`src/rtl/muldiv_hilo.sv`:
```
// Multi-cycle MULT/MULTU/DIV/DIVU unit owning the architectural HI/LO registers.
// Optional: define MULDIV_FAST_MUL_EN for a single-cycle multiply that bypasses CALC.
module muldiv_hilo (
  input  logic        clk,
  input  logic        rst,
  input  logic        start,
  input  logic [1:0]  op,
  input  logic [31:0] a,
  input  logic [31:0] b,
  input  logic        cancel,
  input  logic        hi_we,
  input  logic        lo_we,
  input  logic [31:0] wdata,
  output logic [31:0] hi,
  output logic [31:0] lo,
  output logic        busy,
  output logic        done,
  output logic        stall
);

  typedef enum logic [1:0] {
    IDLE = 2'd0,
    CALC = 2'd1,
    DONE = 2'd2
  } state_t;

  state_t      state, state_nx;
  logic [4:0]  cnt;
  logic        div_q;
  logic        neg_q;
  logic        neg_r;
  logic [31:0] mb;
  logic [31:0] rem;
  logic [31:0] qd;

  logic        launch;
  logic        commit;
  logic        op_div;
  logic        op_sgn;
  logic        b_zero;
  logic [31:0] abs_a;
  logic [31:0] abs_b;
  logic [32:0] mul_sum;
  logic [32:0] div_sh;
  logic [32:0] div_diff;
  logic [63:0] mul_mag;
  logic [63:0] mul_res;
  logic [31:0] q_res;
  logic [31:0] r_res;

  assign op_div = op[1];
  assign op_sgn = ~op[0];
  assign b_zero = (b == '0);
  assign abs_a  = (op_sgn && a[31]) ? -a : a;
  assign abs_b  = (op_sgn && b[31]) ? -b : b;

  assign launch = (state == IDLE) && start && !cancel;
  assign commit = (state == DONE) && !cancel;

  assign busy  = (state != IDLE);
  assign done  = commit;
  assign stall = busy | (start & ~cancel);

  // Multiply: qd holds the multiplier and receives product low bits as it shifts right;
  // rem holds the running upper half.
  assign mul_sum = {1'b0, rem} + (qd[0] ? {1'b0, mb} : 33'd0);

  // Divide: qd holds the dividend and collects quotient bits from the right.
  assign div_sh   = {rem, qd[31]};
  assign div_diff = div_sh - {1'b0, mb};

  assign mul_mag = {rem, qd};
  assign mul_res = neg_q ? -mul_mag : mul_mag;
  assign q_res   = neg_q ? -qd : qd;
  assign r_res   = neg_r ? -rem : rem;

`ifdef MULDIV_FAST_MUL_EN
  logic signed [63:0] fa;
  logic signed [63:0] fb;
  logic signed [63:0] fp;
  assign fa = {{32{op_sgn & a[31]}}, a};
  assign fb = {{32{op_sgn & b[31]}}, b};
  assign fp = fa * fb;
`endif

  always_ff @(posedge clk or posedge rst) begin
    if (rst) state <= IDLE;
    else     state <= state_nx;
  end

  always_comb begin
    state_nx = state;
    case (state)
      IDLE: begin
        if (launch) begin
`ifdef MULDIV_FAST_MUL_EN
          state_nx = op_div ? CALC : DONE;
`else
          state_nx = CALC;
`endif
        end
      end
      CALC: begin
        if (cancel)          state_nx = IDLE;
        else if (cnt == 5'd31) state_nx = DONE;
      end
      DONE:    state_nx = IDLE;
      default: state_nx = IDLE;
    endcase
  end

  always_ff @(posedge clk or posedge rst) begin
    if (rst) begin
      cnt   <= '0;
      div_q <= 1'b0;
      neg_q <= 1'b0;
      neg_r <= 1'b0;
      mb    <= '0;
      rem   <= '0;
      qd    <= '0;
      hi    <= '0;
      lo    <= '0;
    end else begin
      case (state)
        IDLE: begin
          if (hi_we) hi <= wdata;
          if (lo_we) lo <= wdata;
          if (launch) begin
            div_q <= op_div;
            cnt   <= '0;
            rem   <= '0;
            mb    <= abs_b;
            // Divide-by-zero keeps the raw dividend and no sign fix so that hi=a, lo=all ones.
            if (op_div && b_zero) begin
              qd    <= a;
              neg_q <= 1'b0;
              neg_r <= 1'b0;
            end else begin
              qd    <= abs_a;
              neg_q <= op_sgn & (a[31] ^ b[31]);
              neg_r <= op_sgn & a[31] & op_div;
            end
`ifdef MULDIV_FAST_MUL_EN
            if (!op_div) begin
              rem   <= fp[63:32];
              qd    <= fp[31:0];
              neg_q <= 1'b0;
              neg_r <= 1'b0;
            end
`endif
          end
        end
        CALC: begin
          cnt <= cnt + 5'd1;
          if (div_q) begin
            rem <= div_diff[32] ? div_sh[31:0] : div_diff[31:0];
            qd  <= {qd[30:0], ~div_diff[32]};
          end else begin
            rem <= mul_sum[32:1];
            qd  <= {mul_sum[0], qd[31:1]};
          end
        end
        DONE: begin
          if (commit) begin
            if (div_q) begin
              hi <= r_res;
              lo <= q_res;
            end else begin
              {hi, lo} <= mul_res;
            end
          end
        end
        default: ;
      endcase
    end
  end

endmodule

```
`config.mk`:
```
export PLATFORM = asap7
export DESIGN_NAME = muldiv_hilo
export DESIGN_NICKNAME = d
export VERILOG_FILES = /design/src/rtl/muldiv_hilo.sv
export SDC_FILE = /design/constraint.sdc
export NUM_CORES = 1
export LEC_CHECK = 0
export BUFFER_PORTS_ARGS = -buffer_cell BUFx4_ASAP7_75t_R
export CAP_MARGIN = 15
export CORE_MARGIN = 1.2
export CORE_UTILIZATION = 62
export CORNER = BC
export CTS_CLUSTER_DIAMETER = 15
export DETAILED_ROUTE_END_ITERATION = 16
export PLACE_DENSITY = 0.93
export SETUP_SLACK_MARGIN = 10.0
export SLEW_MARGIN = 5
export SYNTH_ARGS = -nofsm -noshare
export SYNTH_HDL_FRONTEND = slang
export SYNTH_SLANG_ARGS = --single-unit
```
`constraint.sdc`:
```
# times in ps, capacitances in fF
create_clock -name clk -period 480 [get_ports clk]
set_input_delay 96 -clock clk [delete_from_list [all_inputs] [get_ports clk]]
set_output_delay 96 -clock clk [all_outputs]
set_load 2 [all_outputs]
```
* Word-level counts from Yosys, hierarchy flattened
Index checks and enable logic that the tools add are counted.
** Storage, ports and cells
- Bits in registers :: 170
- Input port bits :: 104
- Output and inout bits :: 67
- Logic and storage cells :: 82
** Operators by class
- Add/sub/neg operators :: 8
- Eq/ne operators :: 8
- Mux-type cells :: 30
- Bitwise gates (word level) :: 9
- Reduce and logical (&&, ||, !) cells :: 17
** Operators with widths (count)
- $mux 32 :: 17
- $pmux 32 s2 :: 4
- $neg 32->32 :: 4
- $mux 64 :: 1
- $neg 64->64 :: 1
- $add 32x32->33 :: 1
- $sub 33x32->33 :: 1
- $logic_not 32->1 :: 1
- $pmux 5 s2 :: 1
- $ne 2x2->1 const B :: 4
- $logic_and 1x1->1 :: 6
- $mux 2 :: 3
- $reduce_and 2->1 :: 3
- $reduce_and 3->1 :: 2
- $reduce_bool 2->1 :: 3
- $add 5x1->5 const B :: 1
- $eq 5x5->1 const B :: 1
- $mux 5 :: 1
- $and 1x1->1 :: 4
- $pmux 2 s2 :: 1
- $ne 3x3->1 const B :: 1
- $not 1->1 :: 3
- $eq 2x1->1 const B :: 1
- $eq 2x2->1 const B :: 1
- 5 further kinds :: 6

* Depth between registers and ports, before layout
Gate-level depths: netlist of run 1.
- Depth after elaboration :: 6
- Gate-level depth with buffers :: 17
- Depth with buffers taken out :: 12

* Worst setup path before layout of run 1
Ideal clock, no wire load.
- Kind :: reg-to-reg
- From :: register qd[0]
- To :: register rem[23]
- Arrival :: 459.7 ps
- Setup slack :: 14.4 ps
- Stages on the path, launching flop included :: 18
- Cells stage by stage :: DFFASRHQNx1 -> BUFx3 -> BUFx2 -> BUFx2 -> BUFx2 -> BUFx2 -> BUFx2 -> OR3x1 -> FAx1 -> OA21x2 -> AO32x1 -> OR3x1 -> AOI211x1 -> OA31x2 -> OA211x2 -> OA222x2 -> XNOR2x2 -> AO222x2
** Between the ends
- Longest elaborated chain between the ends :: 4
** RTL lines
- start: declaration :: RTL line 34 : logic [31:0] qd;
- start signal: assignment :: RTL line 139 : qd <= abs_a;
- start signal: assignment :: RTL line 157 : qd <= {qd[30:0], ~div_diff[32]};
- start signal: assignment :: RTL line 160 : qd <= {mul_sum[0], qd[31:1]};
- $mux 32 :: RTL line 66 : assign mul_sum = {1'b0, rem} + (qd[0] ? {1'b0, mb} : 33'd0);
- $add 32x32->33 :: RTL line 66
- $mux 32 :: RTL line 155 : if (div_q) begin
- $pmux 32 s2 :: RTL line 124 : case (state)
- end signal: assignment :: RTL line 156 : rem <= div_diff[32] ? div_sh[31:0] : div_diff[31:0];
- end signal: assignment :: RTL line 159 : rem <= mul_sum[32:1];
- end: declaration :: RTL line 33 : logic [31:0] rem;
No other way between the ends.
A chain may end at the register's enable or synchronous reset.

* Worst setup path after layout of run 1
- From :: register mb[0]
- To :: register rem[2]
** Between the ends
- Longest elaborated chain between the ends :: 4
- Elaborated cells on any way between the ends :: 6
** RTL lines
- start: declaration :: RTL line 32 : logic [31:0] mb;
- start signal: assignment :: RTL line 132 : mb <= abs_b;
- $sub 33x32->33 or $mux 32 (tied branches) :: RTL line 70, 66
- $mux 32 or $add 32x32->33 (tied branches) :: RTL line 156, 66
- $mux 32 * :: RTL line 155
- $pmux 32 s2 * :: RTL line 124
Every way passes the cells marked *; elsewhere a longest branch is shown, timed or not.

==> results of run 1 <==
-- routing by layer --
layer	global-route usage [%]	share of wire, %
M7	0	0
M4	5.11	18
M2	34.4	30
M5	3.40	3.1
M6	0	0.10
M3	30.0	48
-- cell usage in the layout (no fill, tap or decap), types with 5 or more instances in the layout --
| cell | n |
|---|---|
| AND2x2 | 177 |
| AND3x1 | 94 |
| AND4x1 | 34 |
| AND5x1 | 11 |
| AO21x1 | 237 |
| AO221x1 | 22 |
| AO222x2 | 19 |
| AO22x1 | 20 |
| AO31x2 | 6 |
| AO32x1 | 32 |
| AOI211x1 | 8 |
| AOI21x1 | 59 |
| AOI22x1 | 21 |
| BUFx10 | 16 |
| BUFx3 | 35 |
| BUFx4 | 171 |
| BUFx6f | 7 |
| DFFASRHQNx1 | 170 |
| INVx1 | 160 |
| INVx5 | 6 |
| MAJx2 | 28 |
| NAND2x1 | 98 |
| NAND3x1 | 6 |
| NOR2x1 | 70 |
| OA211x2 | 82 |
| OA21x2 | 132 |
| OA31x2 | 8 |
| OAI21x1 | 22 |
| OAI22x1 | 9 |
| OR2x2 | 65 |
| OR3x1 | 46 |
| OR4x1 | 20 |
| OR5x1 | 5 |
| TIEHIx1 | 170 |
| XNOR2x2 | 184 |
| XOR2x2 | 76 |
-- power groups by stage --
| stage | clock network, mW | logic (mW) | registers (mW) |
|---|---|---|---|
| global route | 0.501 | 3.48 | 0.997 |
| finish | 0.489 | 3.40 | 0.987 |
| floorplan | 0 | 3.12 | 0.793 |
| detailed placement | 0 | 3.33 | 0.990 |
| global placement | 0 | 3.28 | 0.983 |
| CTS | 0.486 | 3.35 | 0.979 |
-- flip-flops by register name, summed over array words and instances (netlist names), 2 cells and up --
| signal | cells |
|---|---|
| cnt | 5 |
| hi | 32 |
| lo | 32 |
| mb | 32 |
| qd | 32 |
| rem | 32 |
| state | 2 |
-- worst min-delay path by stage --
stage | to | slack, ps | cells past startpoint
global placement | lo[13]$_DFFE_PP0P_ | 39 | 1
global route | hi[21]$_DFFE_PP0P_ | 41 | 1
floorplan | hi[0]$_DFFE_PP0P_ | 38 | 1
detailed placement | hi[6]$_DFFE_PP0P_ | 39 | 1
finish | hi[6]$_DFFE_PP0P_ | 39 | 1
CTS | hi[6]$_DFFE_PP0P_ | 39 | 1
-- through the flow --
stage,hold slack (ps),util [%],instances,cell area (um2)
finish,39.4,69.9,2507,291
global route,40.6,69.9,2507,291
CTS,39.4,69.9,2507,291
detailed placement,39.2,68.5,2475,285
global placement,38.9,68.4,2474,285
floorplan,38.0,-,2279,272
-- cells by family (layout without fill, tap and decap cells) --
group	count (synthesis)	after routing	share of synthesized area [%]
xor+xnor	261	261	15.8
fa+ha+maj	30	30	1.54
simple gates	630	630	21.6
buf+inv	328	406	7.38
other cells	1	170	0.0166
flops	170	170	24.4
compound gates	690	690	29.2
-- final cells by class --
| class | count | share of cell area [%] |
|---|---|---|
| tap | 150 | 1.50 |
| clock buffer | 20 | 1.36 |
| inverter | 161 | 2.43 |
| multi-input combinational | 1611 | 61.9 |
| timing repair buffer | 213 | 7.45 |
| sequential | 170 | 22.1 |
| tie | 170 | 2.55 |
| clock inverter | 12 | 0.661 |
==> results.yml, run 1 <==
route:
  m4_wirelength_um: 1230
  routed-wl-m3_um: 3280
  antenna_left: 0
  post_drt_via_cell_ratio: 8.67
  dr_total_vias: 21700
  detail_route.wl_per_cell_um: 2.71
  wl_um: 6780
  first_pass_iters: 4
  drt_drc_violations_left: 0
  drt-m2-wl_um: 2060
  detailedRoute.firstIterationViolations: 623
worst_setup_path:
  critical_path_cell_count: 13
  critical_path.reg2reg.startpoint: "mb[0]$_DFFE_PP0P_"
  r2r.worst_path.cells: 13
  worstPathRequired_ps: 538
  timing.rr.end: "rem[2]$_DFFE_PP0P_"
  end_of_the_critical_path: "rem[2]$_DFFE_PP0P_"
  critical-path-slowest-cell: "DFFASRHQNx1"
  timing.reg2reg.setup_slack_ps: 78
  cp_data_arrival_time_ps: 460
  worstPathCellList: "INVx1 > AND2x2 > FAx1 > AO21x1 > AOI211x1 > NOR2x1 > AO21x1 > AO21x1 > AO211x2 > BUFx6f > AND2x2 > XNOR2x2 > AO222x2"
  critical_path.max_stage_delay_ps: 54
  timing.setup.critical_path_class: "flip-flop to flip-flop"
  timing.critical_path.fanout_max: 29
  total_buffers_and_inverters_traversed_by_the_critical_path: 2
  crit_path_start: "mb[0]$_DFFE_PP0P_"
  worst_path_most_repeated_cell: "AO21x1"
  endpoint_kind: "flip-flop"
  cpLargestDelayFamily: "compound AO/OA/AOI/OAI gates"
  critical_path.startpoint_type: "flip-flop"
cts:
  cts_repair_resize_count: 0
  cts_buffers: 17
  cts_clock_pin_slew_for_the_worst_setup_and_hold_paths_ps: 17
  holdBufCountCts: 0
  htree_levels: 4
  tritoncts: "built"
  cts.repair_timing.setup_buffer_count: 0
  clkLatencyLatePin_ps: 67
  tritoncts_num_sinks: 170
  clockRootBuffer: "BUFx4"
  buffer_levels_on_the_longest_clock_path: 2
power:
  power.combinational.fraction_pct: 69.7
  power_switching_mw: 2.10
  seq_power_share_pct: 20.2
  power_switching_share_pct: 43.1
  totalPowerFinal_mw: 4.87
  total_leakage_power_nw: 184
  power_density_nw_per_um2: 16700
  clkPwrFrac_pct: 10.0
  p_int_mw: 2.77
  max-vdd-ir-drop_mv: 7.24
sta:
  setup-violations-final: 0
  worst_slew_margin_rel_pct: 29.9
  timing.final.hold_violations: 0
  period_needed_ps: 402
  final_critical_path_setup_slack_ps: 77.9
  worst_clock_skew_on_the_final_layout_ps: 5.39
  worst_pin_slew_ps: 224
  timing_max_transition_violations_final: 0
  maximum_operating_frequency_mhz: 2490
  grt_setup_unrepaired: "false"
  fin_setup_tns_ps: 0
  final_min_period_over_clock_period_pct: 83.8
global_routing:
  global_route_wire_length_before_repair_um: 10300
  overflow: 0
  number_of_global_route_vias_before_repair: 19000
  grt_util_all_layers_pct: 14.9
  largest_net_degree_at_the_start_of_global_routing: 74
yosys:
  synthDominantCellAreaShare_pct: 24.4
  synth-seq-area-share_pct: 24.4
  ys.flop_type: "DFFASRHQNx1"
  synth_area_per_cell_um2: 0.125
  synth-async-reset-ratio_pct: 100
  synthesis.area_um2: 264
  yosys.area.top_type: "DFFASRHQNx1"
  synthTopCellsByCount: "AO21x1, XNOR2x2, AND2x2"
  yosysUniqueCellTypes: 46
  netlist_top_cells_area: "DFFASRHQNx1, XNOR2x2, AO21x1, AND2x2, OA21x2"
  ys_ff_latch: 170
  postSynthCellCount: 2110
  synth_most_common_cell: "AO21x1"
  synth-warning-count: 1
place:
  place_ws_ps: 35.5
  place.gp.congestion: 0.625
  hpwl_um: 5280
  numPortBuffers: 170
outcome:
  status: "complete, no violations"
die:
  fp.dieH_um: 23.0
  placementRows: 75
  core_area_um2: 417
  die_area_um2: 531
  number_of_ports_placed_on_the_die_boundary: 171
  chipWidth_um: 23.0
  initial_utilization_pct: 63.4
finish:
  fin_nets: 2450
  layout-drive-gt1-share_pct: 44.1
  layout-area-overhead-vs-synth_pct: 10.2
  insertedDiodeCount: 0
  multi_input_combinational_cell_area_um2: 180
  final.fill_count: 1954
  seq_area_um2: 64.4
worst_hold_path:
  hold_class: "flip-flop to flip-flop"
  hold_start: "hi[6]$_DFFE_PP0P_"
flow_run:
  drv.max_cap_violation_count: 0
(Power assumes the default switching activity.)
==> run 2: changes to the inputs <==
Settings changed: ABC_AREA from default to 1, PLACE_DENSITY 0.93 to 0.92.
Clock period 480 ps to 410 ps, I/O delays scaled along.
==> results.yml, run 2 <==
power:
  power_switching_mw: 3.72
  clkPwrFrac_pct: 10.7
  p_int_mw: 3.32
  total_leakage_power_nw: 204
  totalPowerFinal_mw: 7.03
  max-vdd-ir-drop_mv: 9.66
  power_density_nw_per_um2: 20200
  power.combinational.fraction_pct: 70.6
  power_switching_share_pct: 52.8
  seq_power_share_pct: 18.7
route:
  routed-wl-m3_um: 4020
  drt_drc_violations_left: 0
  drt-m2-wl_um: 2600
  detail_route.wl_per_cell_um: 2.64
  dr_total_vias: 26500
  post_drt_via_cell_ratio: 8.15
  antenna_left: 0
  first_pass_iters: 5
  detailedRoute.firstIterationViolations: 666
  wl_um: 8590
  m4_wirelength_um: 1680
worst_setup_path:
  worstPathCellList: "INVx1 > NOR2x1 > FAx1 > INVx1 > NOR2x1 > OAI21x1 > OAI21x1 > NAND2x1 > AOI21x1 > OAI21x1 > NAND2x2 > NAND2x1 > AOI21x1 > OAI21x1 > NAND2x1"
  cpLargestDelayFamily: "simple AND/OR/NAND/NOR gates"
  timing.critical_path.fanout_max: 28
  timing.setup.critical_path_class: "flip-flop to flip-flop"
  worstPathRequired_ps: 455
  total_buffers_and_inverters_traversed_by_the_critical_path: 2
  timing.reg2reg.setup_slack_ps: 49
  r2r.worst_path.cells: 15
  cp_data_arrival_time_ps: 406
  critical_path.reg2reg.startpoint: "qd[31]$_DFFE_PP0P_"
  critical-path-slowest-cell: "NAND2x2"
  endpoint_kind: "flip-flop"
  critical_path.max_stage_delay_ps: 53
  worst_path_most_repeated_cell: "OAI21x1"
  timing.rr.end: "rem[30]$_DFFE_PP0P_"
  critical_path.startpoint_type: "flip-flop"
yosys:
  postSynthCellCount: 2852
  synth-warning-count: 1
  ys.flop_type: "DFFASRHQNx1"
  yosys.area.top_type: "DFFASRHQNx1"
  synth_compound_gate_area_share_pct: 31.7
  synth-seq-area-share_pct: 20.0
  synth-async-reset-ratio_pct: 100
  synthDominantCellAreaShare_pct: 20.0
  ys_ff_latch: 170
  post_synth_xor_area_fraction_pct: 6.53
  synth_comb_area_leader: "compound AO/OA/AOI/OAI gates"
  synth_area_per_cell_um2: 0.113
  synthesis.area_um2: 322
  synthTopCellsByCount: "INVx1, NOR2x1, NAND2x1"
  synth_most_common_cell: "INVx1"
  yosysUniqueCellTypes: 42
  post_synth_and_or_nand_nor_area_fraction_pct: 31.3
  synth-adder-area-share_pct: 0.127
  netlist_top_cells_area: "DFFASRHQNx1, AOI21x1, NOR2x1, NAND2x1, OAI21x1"
cts:
  tritoncts_num_sinks: 170
  holdBufCountCts: 0
  htree_levels: 4
  buffer_levels_on_the_longest_clock_path: 2
  cts_repair_resize_count: 0
  clockRootBuffer: "BUFx8"
  clkLatencyLatePin_ps: 67
  cts_buffers: 17
  cts_clock_pin_slew_for_the_worst_setup_and_hold_paths_ps: 12
  cts.repair_timing.setup_buffer_count: 0
  tritoncts: "built"
sta:
  final_critical_path_setup_slack_ps: 49.1
  worst_pin_slew_ps: 395
  worst_clock_skew_on_the_final_layout_ps: 9.77
  period_needed_ps: 361
  final_min_period_over_clock_period_pct: 88.0
  timing.final.hold_violations: 0
  maximum_operating_frequency_mhz: 2770
  timing_max_transition_violations_final: 38
  grt_setup_unrepaired: "false"
  worst_slew_margin_rel_pct: -23.5
  fin_setup_tns_ps: 0
  setup-violations-final: 0
die:
  chipWidth_um: 25.2
  initial_utilization_pct: 63.2
  die_area_um2: 634
  number_of_ports_placed_on_the_die_boundary: 171
  placementRows: 83
  core_area_um2: 509
  fp.dieH_um: 25.2
place:
  placement.cell_area_um2: 340
  place_ws_ps: 63.9
  numPortBuffers: 170
  place.gp.congestion: 0.646
  hpwl_um: 6920
global_routing:
  overflow: 0
  global_route_wire_length_before_repair_um: 13000
  grt_util_all_layers_pct: 16.0
  number_of_global_route_vias_before_repair: 23600
  largest_net_degree_at_the_start_of_global_routing: 86
worst_hold_path:
  hold_path_end: "state[0]$_DFFE_PP0P_"
  hold_class: "primary input to flip-flop"
  hold_start: "cancel"
  min_delay_path_depth: 2
outcome:
  status: "complete, but fails checks"
  failed_checks: "slew limit"
finish:
  layout_commonest_cell: "INVx1"
  layout-area-overhead-vs-synth_pct: 8.41
  fin_nets: 3183
  insertedDiodeCount: 0
  final_core_utilization_pct: 68.5
  layout-drive-gt1-share_pct: 22.6
  layout.cell_area.non_filler_um2: 349
  layout_common_cells: "INVx1, NOR2x1, NAND2x1"
flow_run:
  drv.max_cap_violation_count: 0
-- run 2: final cells by class --
cell class | count | area, um2
Tap cell | 166 | 4.84
Sequential cell | 170 | 64.4
Timing Repair Buffer | 210 | 21.3
Multi-Input combinational cell | 2108 | 224
Clock inverter | 12 | 2.83
Tie cell | 170 | 7.44
Inverter | 400 | 17.9
Fill cell | 2308 | 161
Clock buffer | 20 | 5.79
-- run 2: power groups by stage --
stage | sequential [mW] | clock, mW | combinational (mW)
after floorplan | 1.03 | 0 | 4.58
after global placement | 1.30 | 0 | 4.76
after detailed placement | 1.31 | 0 | 4.84
after CTS | 1.29 | 0.751 | 4.86
after global routing | 1.32 | 0.773 | 5.08
final | 1.31 | 0.753 | 4.97
-- run 2: worst max path at each step --
stage                       start                  end  slack (ps)  cells past startpoint
5_1_grt        qd[31]$_DFFE_PP0P_  rem[28]$_DFFE_PP0P_          45                     15
2_1_floorplan                a[0]   qd[31]$_DFFE_PP0P_         111                     10
3_3_place_gp                 b[4]    qd[8]$_DFFE_PP0P_          69                     12
6_report       qd[31]$_DFFE_PP0P_  rem[30]$_DFFE_PP0P_          49                     15
4_1_cts        qd[31]$_DFFE_PP0P_  rem[17]$_DFFE_PP0P_          59                     13
3_5_place_dp                 b[4]   qd[10]$_DFFE_PP0P_          64                     12
-- run 2: through the flow --
| stage | hold WS (ps) | cells |
|---|---|---|
| after floorplan | 38.3 | 3021 |
| after global placement | 39.4 | 3224 |
| after detailed placement | 39.7 | 3224 |
| after CTS | 25.0 | 3256 |
| after global routing | 26.0 | 3256 |
| final | 27.5 | 3256 |
-- run 2: cells by family (layout without fill, tap and decap cells) --
family / count (synthesis) / in the layout
AND/OR/NAND/NOR: 1037 / 1037
XOR/XNOR: 131 / 131
flip-flops: 170 / 170
AO/OA/AOI/OAI: 938 / 938
buffers and inverters: 573 / 642
adder cells (fa/ha/maj): 2 / 2
other: 1 / 170
-- run 2: metal layers --
layer | track usage, % | vias up | part of all wire, %
M7 | 0 | - | 0
M6 | 0 | 0 | 0.082
M5 | 3.70 | 14 | 3.2
M4 | 6.70 | 261 | 20
M3 | 31.0 | 2728 | 47
M2 | 37.0 | 14000 | 30
M1 | - | 9517 | -
